--- src/rtl/ltpi_pkg.sv ---
// LTPI shared frame definitions.
// Used by the transmit frame generator and the receive-side checker.
package ltpi_pkg;

   localparam int FRAME_LEN     = 16;
   localparam int PAYLOAD_BYTES = FRAME_LEN - 3;

   localparam logic [7:0] COMMA_SYM    = 8'hBC;
   localparam logic [7:0] IDLE_SUBTYPE = 8'h00;
   localparam logic [7:0] CRC_POLY     = 8'h07;

   localparam logic [3:0] LAST_PAY_IDX = 4'(FRAME_LEN - 2);

   typedef enum logic [2:0] {
      IDLE,
      COMMA,
      SUBTYPE,
      PAYLOAD,
      CRC
   } ltpi_tx_state_e;

   typedef logic [8*PAYLOAD_BYTES-1:0] ltpi_payload_t;

   // One byte of CRC-8, MSB first, no reflection, no final XOR.
   function automatic logic [7:0] crc8_byte(
      input logic [7:0] crc,
      input logic [7:0] data
   );
      logic [7:0] c;
      c = crc ^ data;
      for (int i = 0; i < 8; i++) begin
         c = c[7] ? ((c << 1) ^ CRC_POLY) : (c << 1);
      end
      return c;
   endfunction

endpackage

--- src/rtl/ltpi_crc8.sv ---
// Byte-wide CRC-8 accumulator with synchronous clear and enable.
// Clear takes priority over enable.
module ltpi_crc8
   import ltpi_pkg::*;
(
   input  logic       clk,
   input  logic       reset,
   input  logic       clr,
   input  logic       en,
   input  logic [7:0] data,
   output logic [7:0] crc
);

   logic [7:0] crc_q;
   logic [7:0] crc_d;

   always_comb begin
      crc_d = crc_q;
      if (clr) begin
         crc_d = 8'h00;
      end else if (en) begin
         crc_d = crc8_byte(crc_q, data);
      end
   end

   always_ff @(posedge clk) begin
      if (reset) begin
         crc_q <= 8'h00;
      end else begin
         crc_q <= crc_d;
      end
   end

   assign crc = crc_q;

endmodule

--- src/rtl/ltpi_frame_tx.sv ---
// LTPI transmit frame generator: comma, subtype, 13 payload bytes, CRC-8.
// Symbols are registered one clock behind the state/index registers.
module ltpi_frame_tx
   import ltpi_pkg::*;
(
   input  logic          clk,
   input  logic          reset,
   input  logic          tx_en,
   input  logic          frm_valid,
   input  logic [7:0]    frm_subtype,
   input  logic [103:0]  frm_payload,
   output logic          frm_ready,
   output logic [7:0]    sym_data,
   output logic          sym_k,
   output logic          sym_sof,
   output logic [7:0]    frame_cnt,
   output logic          idle_frame
);

   ltpi_tx_state_e state_q, state_d;
   logic [3:0]     idx_q, idx_d;

   logic [7:0]     sub_q, sub_d;
   ltpi_payload_t  pay_q, pay_d;
   logic           cap_idle_q, cap_idle_d;
   logic           frm_ready_q, frm_ready_d;

   logic [7:0]     sym_data_q, sym_data_d;
   logic           sym_k_q, sym_k_d;
   logic           sym_sof_q, sym_sof_d;
   logic           idle_frame_q, idle_frame_d;
   logic [7:0]     frame_cnt_q, frame_cnt_d;

   logic           crc_clr;
   logic           crc_en;
   logic [7:0]     crc_val;
   logic           enter_comma;

   always_ff @(posedge clk) begin
      if (reset) begin
         state_q <= IDLE;
         idx_q   <= 4'd0;
      end else begin
         state_q <= state_d;
         idx_q   <= idx_d;
      end
   end

   always_comb begin
      state_d = state_q;
      idx_d   = idx_q + 4'd1;
      unique case (state_q)
         IDLE: begin
            idx_d = 4'd0;
            if (tx_en) state_d = COMMA;
         end
         COMMA:   state_d = SUBTYPE;
         SUBTYPE: state_d = PAYLOAD;
         PAYLOAD: begin
            if (idx_q == LAST_PAY_IDX) state_d = CRC;
         end
         CRC: begin
            idx_d   = 4'd0;
            state_d = tx_en ? COMMA : IDLE;
         end
         default: begin
            idx_d   = 4'd0;
            state_d = IDLE;
         end
      endcase
   end

   assign enter_comma = (state_d == COMMA);

   // Frame contents are frozen at comma entry; payload shifts out MSB first.
   always_comb begin
      sub_d       = sub_q;
      pay_d       = pay_q;
      cap_idle_d  = cap_idle_q;
      frm_ready_d = 1'b0;
      if (enter_comma) begin
         frm_ready_d = frm_valid;
         cap_idle_d  = !frm_valid;
         sub_d       = frm_valid ? frm_subtype : IDLE_SUBTYPE;
         pay_d       = frm_valid ? frm_payload : '0;
      end else if (state_q == PAYLOAD) begin
         pay_d = pay_q << 8;
      end
   end

   always_comb begin
      sym_data_d   = 8'h00;
      sym_k_d      = 1'b0;
      sym_sof_d    = 1'b0;
      idle_frame_d = 1'b0;
      frame_cnt_d  = frame_cnt_q;
      crc_clr      = 1'b0;
      crc_en       = 1'b0;
      unique case (state_q)
         COMMA: begin
            sym_data_d = COMMA_SYM;
            sym_k_d    = 1'b1;
            sym_sof_d  = 1'b1;
            crc_clr    = 1'b1;
         end
         SUBTYPE: begin
            sym_data_d = sub_q;
            crc_en     = 1'b1;
         end
         PAYLOAD: begin
            sym_data_d = pay_q[8*PAYLOAD_BYTES-1 -: 8];
            crc_en     = 1'b1;
         end
         CRC: begin
            sym_data_d  = crc_val;
            frame_cnt_d = frame_cnt_q + 8'd1;
         end
         default: begin
            sym_data_d = 8'h00;
         end
      endcase
      if (state_q != IDLE) idle_frame_d = cap_idle_q;
   end

   ltpi_crc8 u_crc (
      .clk   (clk),
      .reset (reset),
      .clr   (crc_clr),
      .en    (crc_en),
      .data  (sym_data_d),
      .crc   (crc_val)
   );

   always_ff @(posedge clk) begin
      if (reset) begin
         sub_q        <= 8'h00;
         pay_q        <= '0;
         cap_idle_q   <= 1'b0;
         frm_ready_q  <= 1'b0;
         sym_data_q   <= 8'h00;
         sym_k_q      <= 1'b0;
         sym_sof_q    <= 1'b0;
         idle_frame_q <= 1'b0;
         frame_cnt_q  <= 8'h00;
      end else begin
         sub_q        <= sub_d;
         pay_q        <= pay_d;
         cap_idle_q   <= cap_idle_d;
         frm_ready_q  <= frm_ready_d;
         sym_data_q   <= sym_data_d;
         sym_k_q      <= sym_k_d;
         sym_sof_q    <= sym_sof_d;
         idle_frame_q <= idle_frame_d;
         frame_cnt_q  <= frame_cnt_d;
      end
   end

   assign frm_ready  = frm_ready_q;
   assign sym_data   = sym_data_q;
   assign sym_k      = sym_k_q;
   assign sym_sof    = sym_sof_q;
   assign idle_frame = idle_frame_q;
   assign frame_cnt  = frame_cnt_q;

endmodule

--- config.mk ---
export PLATFORM = ihp-sg13g2
export DESIGN_NAME = ltpi_frame_tx
export DESIGN_NICKNAME = d
export VERILOG_FILES = /design/src/rtl/ltpi_pkg.sv /design/src/rtl/ltpi_crc8.sv /design/src/rtl/ltpi_frame_tx.sv
export SDC_FILE = /design/constraint.sdc
export NUM_CORES = 1
export LEC_CHECK = 0
export BUFFER_PORTS_ARGS = -buffer_cell sg13g2_buf_2
export CAP_MARGIN = 20
export CORE_UTILIZATION = 35
export CTS_CLUSTER_DIAMETER = 60
export DETAILED_ROUTE_END_ITERATION = 16
export GPL_TIMING_DRIVEN = 0
export SLEW_MARGIN = 20
export SYNTH_ARGS = -nofsm -noshare
export SYNTH_HDL_FRONTEND = slang
export SYNTH_SLANG_ARGS = --single-unit
--- constraint.sdc ---
create_clock -name clk -period 2.5 [get_ports clk]
set_input_delay 0.125 -clock clk [delete_from_list [all_inputs] [get_ports clk]]
set_output_delay 0.125 -clock clk [all_outputs]
set_load 0.02 [all_outputs]
==> flow_metrics.env, run 1 <==
export IMPL_yosys_area_share_simple_pct=23.46
export IMPL_period_share_pct=89.49
export IMPL_routed_wirelength_mm=36.89
export IMPL_cts_root_buffer="buf_8"
export IMPL_cts_inserted_buffers=49
export IMPL_main_combinational_cell_family_by_area_after_synthesis="simple AND/OR/NAND/NOR gates"
export IMPL_yosys_cell_types_count=32
export IMPL_grt_setup_unrepaired="false"
export IMPL_holdPathStages=5
export IMPL_synthMuxAreaShare_pct=0.5084
export IMPL_clkLatencyLatePin_ns=0.38
export IMPL_synth_seq_cells=147
export IMPL_share_seq_of_total_power_pct=47.8
export IMPL_metal4_wirelength_mm=1.076
export IMPL_synth_sequential_area_ratio_pct=50.45
export IMPL_tightestPinTransition_ns=0.3628
export IMPL_cp_required_ns=2.75
export IMPL_power_per_cell_area_nw_per_um2=363.3
export IMPL_dieArea_um2=56150
export IMPL_h_tree_depth=5
export IMPL_switching_share_pct=20.76
export IMPL_fanout_violations=1
export IMPL_total_leakage_power_nw=1395
export IMPL_slew_headroom_pct=85.53
export IMPL_remaining_drc_errors=0
export IMPL_dieWidth_um=237.0
export IMPL_critPathCaptureType="flop"
export IMPL_period_needed_ns=2.237
export IMPL_avgSynthCellArea_um2=15.09
export IMPL_grt_antenna_before_repair=0
export IMPL_r2r_start="state_q[1]"
export IMPL_grt_pass1_wl_mm=55.38
export IMPL_max_clock_freq_mhz=447.0
export IMPL_syn_area_um2=14280
export IMPL_layoutNonFillerInstCount=1421
export IMPL_failed_checks="fanout limit"
export IMPL_tap_cells=0
export IMPL_worst_r2r_path_depth=15
export IMPL_drt_vias_per_instance=5.502
export IMPL_drive_gt1_share_pct=16.26
export IMPL_start_util_pct=35.35
export IMPL_design_final_nets=1526
export IMPL_place_detailed_hpwl_mm=28.94
export IMPL_tritoncts="done"
export IMPL_floorplan_die_height_um=237.0
export IMPL_drt_iter0_markers=435
export IMPL_hold_path_class="input port to flop"
export IMPL_place_area_um2=17130
export IMPL_grt_max_degree=17
export IMPL_grt_util_all_layers_pct=8.665
export IMPL_setup_viol=0
export IMPL_cts_repair_resized=0
export IMPL_cp_arrival_ns=2.49
export IMPL_worst_setup_path_category="flop to flop"
export IMPL_postRouteAntennaNets=0
export IMPL_num_fill_cells=2480
export IMPL_cell_internal_pwr_w=0.005632
export IMPL_critPathLaunchType="flop"
export IMPL_yosys_area_share_xor_xnor_pct=2.440
export IMPL_metal2_length_mm=19.64
export IMPL_grt_pass1_vias=8137
export IMPL_r2r_setup_slack_ns=0.26
export IMPL_synth_flop_cell="dfrbpq_1"
export IMPL_pins_over_their_slew_limit=0
export IMPL_boundaryPins=136
export IMPL_dr_wl_metal3_mm=16.17
export IMPL_place_congestion=0.5150
export IMPL_fin_skew_ns=0.01959
export IMPL_finalHoldViolations=0
export IMPL_cts_reportedPaths_clkPinSlew_ns=0.03
export IMPL_placeableCoreArea_um2=40390
export IMPL_overflow=0
export IMPL_area_growth_pct=37.10
export IMPL_netSwitchingPower_w=0.001476
export IMPL_vias=7819
export IMPL_synth_cells=946
export IMPL_dpl_cell_count=1306
export IMPL_combinationalPowerShare_pct=13.0
export IMPL_pwr_share_clk_pct=39.2
export IMPL_final_core_util_pct=48.46
export IMPL_rows=53
export IMPL_timing_critical_path_to="pay_q[49]"
export IMPL_startpoint="state_q[1]"
export IMPL_clock_sinks=147
export IMPL_timing_rr_end="pay_q[49]"
export IMPL_timing_max_cap_violations=0
export IMPL_run_status="finished, violations left"
export IMPL_detail_route_wl_per_cell_um=25.96
export IMPL_first_pass_iteration_count_of_the_detailed_router=7
export IMPL_insertedDiodeCount=0
export IMPL_postCtsSetupBuffers=0
export IMPL_ir_drop_mv=14.54
export IMPL_crit_fanout=8
export IMPL_tns_ns=0
export IMPL_cts_root_to_sink_buffers=3
export IMPL_final_cell_area_um2=19570
export IMPL_yosys_warnings=1
export IMPL_port_buffers=134
export IMPL_synth_compound_area_share_pct=16.70
export IMPL_holdWs_ns=0.02658
-- worst min path at each step --
stage	start	end	slack (ns)
6_report	frm_payload[38]	pay_q[38]	0.03
2_1_floorplan	frm_payload[0]	pay_q[0]	0.22
5_1_grt	frm_payload[47]	pay_q[47]	0.003
4_1_cts	frm_payload[59]	pay_q[59]	0.0005
3_3_place_gp	sub_q[0]	sub_q[0]	0.28
3_5_place_dp	frm_payload[3]	pay_q[3]	0.29
-- area by class of cell --
cell class | count | area (um^2) | area share (%)
timing repair buffer | 267 | 2662 | 13.60
multi-input combinational | 698 | 6154 | 31.45
inverter | 9 | 48.99 | 0.2503
sequential | 147 | 7201 | 36.79
clock buffer | 49 | 1504 | 7.685
clock inverter | 13 | 70.76 | 0.3615
tie | 147 | 1067 | 5.451
buffer | 91 | 863.7 | 4.413
-- power by group through the flow --
stage / logic, W / registers [W] / clock network (W)
3_5_place_dp: 0.000862 / 0.00343 / 0
4_1_cts: 0.000894 / 0.00340 / 0.00281
3_3_place_gp: 0.000782 / 0.00342 / 0
5_1_grt: 0.00102 / 0.00341 / 0.00294
2_1_floorplan: 0.000532 / 0.00341 / 0
6_report: 0.000927 / 0.00340 / 0.00278
-- cell families (layout without fill, tap and decap cells) --
kind of cell,after synthesis,count (layout)
and+or+nand+nor,416,416
AOI/OAI and AO/OA,254,254
DFF,147,147
buffers and inverters,100,429
xor gates and xnor gates,24,24
muxes,4,4
other,1,147
-- stage by stage --
stage | worst slack (ns) | power, W
after detailed placement | 0.2097 | 0.004287
after global routing | 0.06203 | 0.007364
after floorplan | 1.213 | 0.003945
after global placement | 1.065 | 0.004203
final | 0.2628 | 0.007110
after CTS | 0.1850 | 0.007101
-- cells in the final DEF (no fill, tap or decap), types with 3 or more instances in the layout --
cell type      instances
a21o_1                 4
a21oi_1              207
a221oi_1               9
a22oi_1                9
and2_1                10
buf_1                131
buf_16                16
buf_2                160
buf_4                  8
buf_8                 39
dfrbpq_1             147
dlygate4sd3_1         53
inv_1                 22
mux2_1                 4
nand2_1              125
nand2b_1              11
nand3_1              111
nand4_1                4
nor2_1               130
nor2_2                 3
nor2b_1                3
nor3_1                11
o21ai_1               25
tiehi                147
xnor2_1                8
xor2_1                16
-- layer usage --
metal / GRT usage [%] / part of all wire (%) / vias up
Metal1: - / - / 4144
Metal2: 21.08 / 53 / 3510
Metal3: 14.13 / 44 / 163
Metal4: 0.1162 / 2.9 / 2
Metal5: 0 / 0.014 / -
-- critical path, stage by stage (launching register included) --
cell,delay (ns)
dfrbpq_1,0.18
buf_8,0.08
nor2_2,0.06
buf_8,0.08
buf_1,0.20
and2_1,0.14
buf_4,0.09
buf_1,0.22
buf_8,0.14
buf_1,0.18
buf_2,0.15
buf_1,0.22
nand3_1,0.14
a21oi_1,0.11
a21oi_1,0.05
nor2_1,0.06
-- state kept, by name, summed over array words and instances (netlist names) --
name / count
pay_q: 104
frame_cnt: 8
sub_q: 8
sym_data: 8
u_crc.crc: 8
idx_q: 4
state_q: 3
cap_idle_q: 1
frm_ready: 1
idle_frame: 1
sym_sof: 1
-- synthesized netlist by cell type (3+ instances only) --
library cell | count | share of area [%]
xor2_1 | 16 | 1.6
nand3_1 | 111 | 7.1
a22oi_1 | 9 | 0.68
a21oi_1 | 207 | 13
nor3_1 | 11 | 0.70
dfrbpq_1 | 147 | 50
nand4_1 | 4 | 0.31
inv_1 | 9 | 0.34
buf_4 | 8 | 0.81
nand2_1 | 125 | 6.4
xnor2_1 | 8 | 0.81
buf_8 | 6 | 0.99
nor2b_1 | 3 | 0.19
nand2b_1 | 11 | 0.70
buf_2 | 26 | 1.7
buf_1 | 51 | 2.6
nor2_1 | 130 | 6.6
o21ai_1 | 25 | 1.6
and2_1 | 10 | 0.64
mux2_1 | 4 | 0.51
a221oi_1 | 9 | 0.92
a21o_1 | 4 | 0.36
nor2_2 | 3 | 0.23
-- timing repair --
| action | 4_1_cts | 5_1_grt |
|---|---|---|
| endpoints found under the hold margin | 27 | 26 |
| hold buffers | 27 | 26 |
| endpoints found under the setup margin | 0 | 0 |
Note: power is estimated with default switching activity, not from simulation.
==> run 2: changes to the inputs <==
--- a/config.mk
+++ b/config.mk
@@ -7,6 +7,7 @@
 export LEC_CHECK = 0
 export BUFFER_PORTS_ARGS = -buffer_cell sg13g2_buf_2
 export CAP_MARGIN = 20
+export CORE_MARGIN = 18
 export CORE_UTILIZATION = 35
 export CTS_CLUSTER_DIAMETER = 60
 export DETAILED_ROUTE_END_ITERATION = 16
==> constraint.sdc (replaced) <==
create_clock -name clk -period 2.8 [get_ports clk]
set_input_delay 0.14 -clock clk [delete_from_list [all_inputs] [get_ports clk]]
set_output_delay 0.14 -clock clk [all_outputs]
set_load 0.02 [all_outputs]
==> run 2 against run 1 <==
Setup slack gained 0.26 ns. Non-clock buffer count shrank 32. Highest routed layer is now Metal4. First-iteration DRC count shrank 14%. The flow still finishes with violations (fanout limit). Sequential power shrank 11%. Worst hold slack lost 0.0062 ns. Via count shrank 0.98%.
==> flow_metrics.env, run 2 (synthesized netlist as in run 1, its figures left out) <==
export IMPL_cts_root_to_sink_buffers=3
export IMPL_crit_fanout=8
export IMPL_first_pass_iteration_count_of_the_detailed_router=5
export IMPL_port_buffers=134
export IMPL_drive_gt1_share_pct=16.63
export IMPL_tightestPinTransition_ns=0.3680
export IMPL_clock_sinks=147
export IMPL_route_top_layer_used="Metal4"
export IMPL_grt_pass1_wl_mm=55.58
export IMPL_drt_vias_per_instance=5.574
export IMPL_max_clock_freq_mhz=439.8
export IMPL_run_status="finished, violations left"
export IMPL_mostFrequentLayoutCells="207 x a21oi_1, 160 x buf_2, 147 x dfrbpq_1, 147 x tiehi, 131 x buf_1"
export IMPL_rows=53
export IMPL_place_worst_setup_slack_ns=0.4940
export IMPL_failed_checks="fanout limit"
export IMPL_worst_setup_path_category="flop to flop"
export IMPL_floorplan_die_height_um=238.0
export IMPL_ir_drop_mv=5.360
export IMPL_area_growth_pct=33.44
export IMPL_place_congestion=0.5256
export IMPL_cell_type_of_the_slowest_stage_on_the_worst_timing_path="buf_1"
export IMPL_grt_setup_unrepaired="false"
export IMPL_max_flop_register="pay_q"
export IMPL_cp_required_ns=3.04
export IMPL_path_cells="buf_8 > nor2_2 > buf_8 > buf_1 > and2_1 > buf_4 > buf_1 > buf_8 > buf_1 > buf_2 > buf_1 > nand3_1 > a21oi_1 > a21oi_1 > nor2_1"
export IMPL_dieArea_um2=56630
export IMPL_cts_root_buffer="buf_8"
export IMPL_worst_r2r_path_depth=15
export IMPL_pins_over_their_slew_limit=0
export IMPL_boundaryPins=136
export IMPL_tns_ns=0
export IMPL_postCtsSetupBuffers=0
export IMPL_postRouteAntennaNets=0
export IMPL_critPathCaptureType="flop"
export IMPL_cp_arrival_ns=2.51
export IMPL_cts_reportedPaths_clkPinSlew_ns=0.03
export IMPL_detail_route_wl_per_cell_um=26.15
export IMPL_final_common_cell="a21oi_1"
export IMPL_place_detailed_hpwl_mm=28.98
export IMPL_routed_wirelength_mm=36.32
export IMPL_timing_max_cap_violations=0
export IMPL_period_share_pct=81.21
export IMPL_fanout_violations=1
export IMPL_clkLatencyLatePin_ns=0.37
export IMPL_grt_antenna_before_repair=0
export IMPL_vias=7742
export IMPL_total_leakage_power_nw=1425
export IMPL_insertedDiodeCount=0
export IMPL_h_tree_depth=5
export IMPL_period_needed_ns=2.274
export IMPL_start_util_pct=35.35
export IMPL_hold_path_class="input port to flop"
export IMPL_drt_iter0_markers=376
export IMPL_cts_repair_resized=0
export IMPL_slew_headroom_pct=85.32
export IMPL_tritoncts="done"
export IMPL_grt_pass1_vias=8138
export IMPL_cts_inserted_buffers=49
export IMPL_tap_cells=0
export IMPL_critPathLaunchType="flop"
export IMPL_setup_viol=0
export IMPL_overflow=0
export IMPL_path_common_cell="buf_1"
export IMPL_largest_reg_flops=104
export IMPL_dr_wl_metal3_mm=16.20
export IMPL_setup_slack_ns=0.5261
export IMPL_holdPathStages=3
export IMPL_placeableCoreArea_um2=40390
export IMPL_grt_util_all_layers_pct=8.482
export IMPL_metal2_length_mm=19.24
export IMPL_hold_buffer_count_at_cts=21
export IMPL_design_final_nets=1494
export IMPL_power_per_cell_area_nw_per_um2=330.7
export IMPL_fin_skew_ns=0.005751
export IMPL_grt_max_degree=17
export IMPL_dieWidth_um=238.0
export IMPL_remaining_drc_errors=0
export IMPL_metal4_wirelength_um=882
export IMPL_cpPeakStageDelay_ns=0.23
export IMPL_finalHoldViolations=0
## run 2: changes by cell type in the layout (fill, tap and decap cells not counted), sizes merged
cell         delta
dlygate4sd3    -32
## run 2: per-layer routing
layer / track usage [%] / vias up
Metal5: 0 / -
Metal3: 13.53 / 165
Metal1: - / 4077
Metal4: 0.09135 / 0
Metal2: 21.13 / 3500
## run 2: final cells by class
class	count	area, um^2
timing repair buffer	235	2139
tie	147	1067
inverter	9	48.99
buffer	91	863.7
fill	2459	21340
multi-input combinational	698	6154
clock inverter	13	70.76
clock buffer	49	1504
sequential	147	7201
## run 2: worst max-delay path, delay by kind of cell (launching register included)
family | cells | cell delay, ns
buffers and inverters | 9 | 1.39
flip-flops | 1 | 0.18
AO/OA/AOI/OAI | 2 | 0.15
AND/OR/NAND/NOR | 4 | 0.43
## run 2: worst paths after layout
check / end / from / slack [ns]
max: pay_q[49] / state_q[1] / 0.53
min reg2reg: sub_q[0] / sub_q[0] / 0.30
max reg2reg: pay_q[49] / state_q[1] / 0.53
min: pay_q[10] / frm_payload[10] / 0.02
## run 2: stage by stage
| stage | total power, W | instances | hold slack [ns] | utilization [%] | area, um^2 |
|---|---|---|---|---|---|
| detailed placement | 0.003829 | 1306 | 0.2884 | 42.42 | 17130 |
| global placement | 0.003753 | 1226 | 0.2818 | 40.98 | 16550 |
| floorplan | 0.003522 | 1092 | 0.2356 | - | 15340 |
| CTS | 0.006321 | 1389 | 0.006722 | 47.17 | 19050 |
| global route | 0.006526 | 1389 | 0.01370 | 47.17 | 19050 |
| finish | 0.006300 | 1389 | 0.02034 | 47.17 | 19050 |
## run 2: power by group
part / internal [W] / switching (W)
sequential: 0.00299 / 0.0000422
combinational: 0.000305 / 0.000492
clock: 0.00171 / 0.000760
total: 0.00500 / 0.00129
==> run 3: changes to the inputs <==
==> constraint.sdc (replaced) <==
create_clock -name clk -period 2 [get_ports clk]
set_input_delay 0.1 -clock clk [delete_from_list [all_inputs] [get_ports clk]]
set_output_delay 0.1 -clock clk [all_outputs]
set_load 0.02 [all_outputs]
==> run 3 against run 2 <==
The run still ends with fanout limit unresolved. Setup slack got worse by 0.37 ns. Sequential power rose by 40%. Wire length rose by 2.3%. Clock power rose by 40%. Core utilization rose by 2.6 points. Highest routed layer is now Metal5.
==> flow_metrics.env, run 3 (synthesized netlist as in run 1, its figures left out) <==
export IMPL_run_status="finished, violations left"
export IMPL_failed_checks="fanout limit"
export IMPL_netSwitchingPower_w=0.001830
export IMPL_place_detailed_hpwl_mm=28.98
export IMPL_h_tree_depth=5
export IMPL_routed_wirelength_mm=37.16
export IMPL_grt_util_all_layers_pct=8.672
export IMPL_path_cells="buf_8 > nor2_2 > buf_8 > buf_4 > and2_1 > buf_4 > buf_4 > a21oi_1 > buf_2 > buf_4 > buf_2 > buf_2 > buf_1 > a21oi_1 > nor2_1"
export IMPL_ir_drop_mv=5.788
export IMPL_clock_sinks=147
export IMPL_cell_type_of_the_slowest_stage_on_the_worst_timing_path="dfrbpq_1"
export IMPL_cpPeakStageDelay_ns=0.19
export IMPL_finalHoldViolations=0
export IMPL_fanout_violations=1
export IMPL_totalPowerFinal_w=0.008917
export IMPL_postRouteAntennaNets=0
export IMPL_timing_max_cap_violations=0
export IMPL_first_pass_iteration_count_of_the_detailed_router=4
export IMPL_place_congestion=0.5256
export IMPL_switching_share_pct=20.53
export IMPL_worst_setup_path_category="flop to flop"
export IMPL_hold_path_class="input port to flop"
export IMPL_grt_max_degree=17
export IMPL_detail_route_wl_per_cell_um=25.63
export IMPL_fin_skew_ns=0.004812
export IMPL_start_util_pct=35.35
export IMPL_drt_vias_per_instance=5.521
export IMPL_period_needed_ns=1.845
export IMPL_pins_over_their_slew_limit=0
export IMPL_num_fill_cells=2383
export IMPL_rows=53
export IMPL_critPathCaptureType="flop"
export IMPL_grt_antenna_before_repair=0
export IMPL_cp_arrival_ns=2.09
export IMPL_remaining_drc_errors=0
export IMPL_clkLatencyLatePin_ns=0.37
export IMPL_place_area_um2=17130
export IMPL_dpl_cell_count=1306
export IMPL_design_final_nets=1555
export IMPL_cell_internal_pwr_w=0.007085
export IMPL_crit_fanout=8
export IMPL_final_seq_area_um2=7201
export IMPL_critical_path_buf_inv_count=10
export IMPL_tritoncts="done"
export IMPL_tightestPinTransition_ns=0.3668
export IMPL_multi_input_area_um2=6171
export IMPL_combinationalPowerShare_pct=13.6
export IMPL_final_cell_area_um2=20110
export IMPL_mostFrequentLayoutCells="204 x a21oi_1, 172 x buf_2, 147 x dfrbpq_1, 147 x tiehi, 130 x nor2_1"
export IMPL_vias=8005
export IMPL_critPathLaunchType="flop"
export IMPL_insertedDiodeCount=0
export IMPL_boundaryPins=136
export IMPL_cts_root_to_sink_buffers=3
export IMPL_dr_wl_metal3_mm=16.32
export IMPL_slew_headroom_pct=85.37
export IMPL_area_growth_pct=40.84
export IMPL_dieArea_um2=56630
export IMPL_period_share_pct=92.23
export IMPL_holdWs_ns=0.01355
export IMPL_power_per_cell_area_nw_per_um2=443.5
export IMPL_drt_iter0_markers=382
export IMPL_path_common_cell="buf_4"
export IMPL_metal4_wirelength_mm=1.052
export IMPL_tap_cells=0
export IMPL_overflow=0
export IMPL_floorplan_die_height_um=238.0
export IMPL_pwr_share_clk_pct=38.8
export IMPL_layoutNonFillerInstCount=1450
export IMPL_grt_pass1_vias=8410
export IMPL_cts_reportedPaths_clkPinSlew_ns=0.03
export IMPL_drive_gt1_share_pct=17.17
export IMPL_grt_pass1_wl_mm=57.14
export IMPL_total_leakage_power_nw=1384
export IMPL_largest_delay_share_family_worst_path="buffers and inverters"
export IMPL_setup_viol=0
export IMPL_share_seq_of_total_power_pct=47.6
export IMPL_dieWidth_um=238.0
export IMPL_placeableCoreArea_um2=40390
export IMPL_final_common_cell="a21oi_1"
export IMPL_max_clock_freq_mhz=542.1
export IMPL_max_flop_register="pay_q"
export IMPL_metal2_length_mm=19.78
export IMPL_cts_root_buffer="buf_8"
export IMPL_cp_required_ns=2.24
export IMPL_port_buffers=134
export IMPL_grt_setup_unrepaired="false"
export IMPL_cts_inserted_buffers=49
export IMPL_largest_reg_flops=104
-- run 3: cell count changes in the layout (fill, tap and decap cells not counted) --
cell / before / now
buf_4: 8 / 11
dlygate4sd3_1: 21 / 82
a21oi_2: 0 / 3
buf_2: 160 / 172
a21oi_1: 207 / 204
buf_1: 131 / 116
-- run 3: power groups by stage --
stage / combinational, W / sequential (W) / clock, W
global placement: 0.000977 / 0.00428 / 0
floorplan: 0.000665 / 0.00427 / 0
global route: 0.00134 / 0.00426 / 0.00364
CTS: 0.00119 / 0.00425 / 0.00349
detailed placement: 0.00108 / 0.00428 / 0
finish: 0.00121 / 0.00425 / 0.00346
-- run 3: layer usage --
layer	GRT usage [%]	up-vias	part of all wire, %
Metal5	0	-	0.022
Metal4	0.06851	2	2.8
Metal3	13.60	182	44
Metal2	21.94	3625	53
Metal1	-	4196	-
-- run 3: per-stage QoR --
| step | util (%) | setup TNS, ns | worst slack (ns) |
|---|---|---|---|
| floorplan | - | 0 | 0.7132 |
| global placement | 40.98 | 0 | 0.5728 |
| detailed placement | 42.42 | -18.61 | -0.3060 |
| CTS | 49.71 | 0 | 0.005541 |
| global route | 49.78 | 0 | 0.004776 |
| finish | 49.78 | 0 | 0.1555 |
-- run 3: path summary, 6_finish.rpt --
| kind | from | to | slack, ns | cells after the start |
|---|---|---|---|---|
| max | state_q[1] | pay_q[49] | 0.16 | 15 |
| min | frm_payload[31] | pay_q[31] | 0.01 | 5 |
| max reg2reg | state_q[1] | pay_q[49] | 0.16 | 15 |
| min reg2reg | sub_q[0] | sub_q[0] | 0.30 | 2 |
-- run 3: repair_timing --
item,CTS,global route
resized for setup,13,8
hold buffers,82,0
setup buffers,0,0
endpoints found under the hold margin,82,0
setup endpoints to repair,95,70
-- run 3: tightest hold or removal path: cells and delay by family --
kind            cells  cell delay [ns]
compound gates      2             0.11
buf+inv             1             0.06
simple gates        2             0.08
-- run 3: area by class of cell --
cell class	count	area share (%)
inverter	9	0.2437
timing repair buffer	296	15.81
multi-input combinational	698	30.69
sequential	147	35.82
clock inverter	13	0.3520
tie	147	5.306
clock buffer	49	7.481
buffer	91	4.296
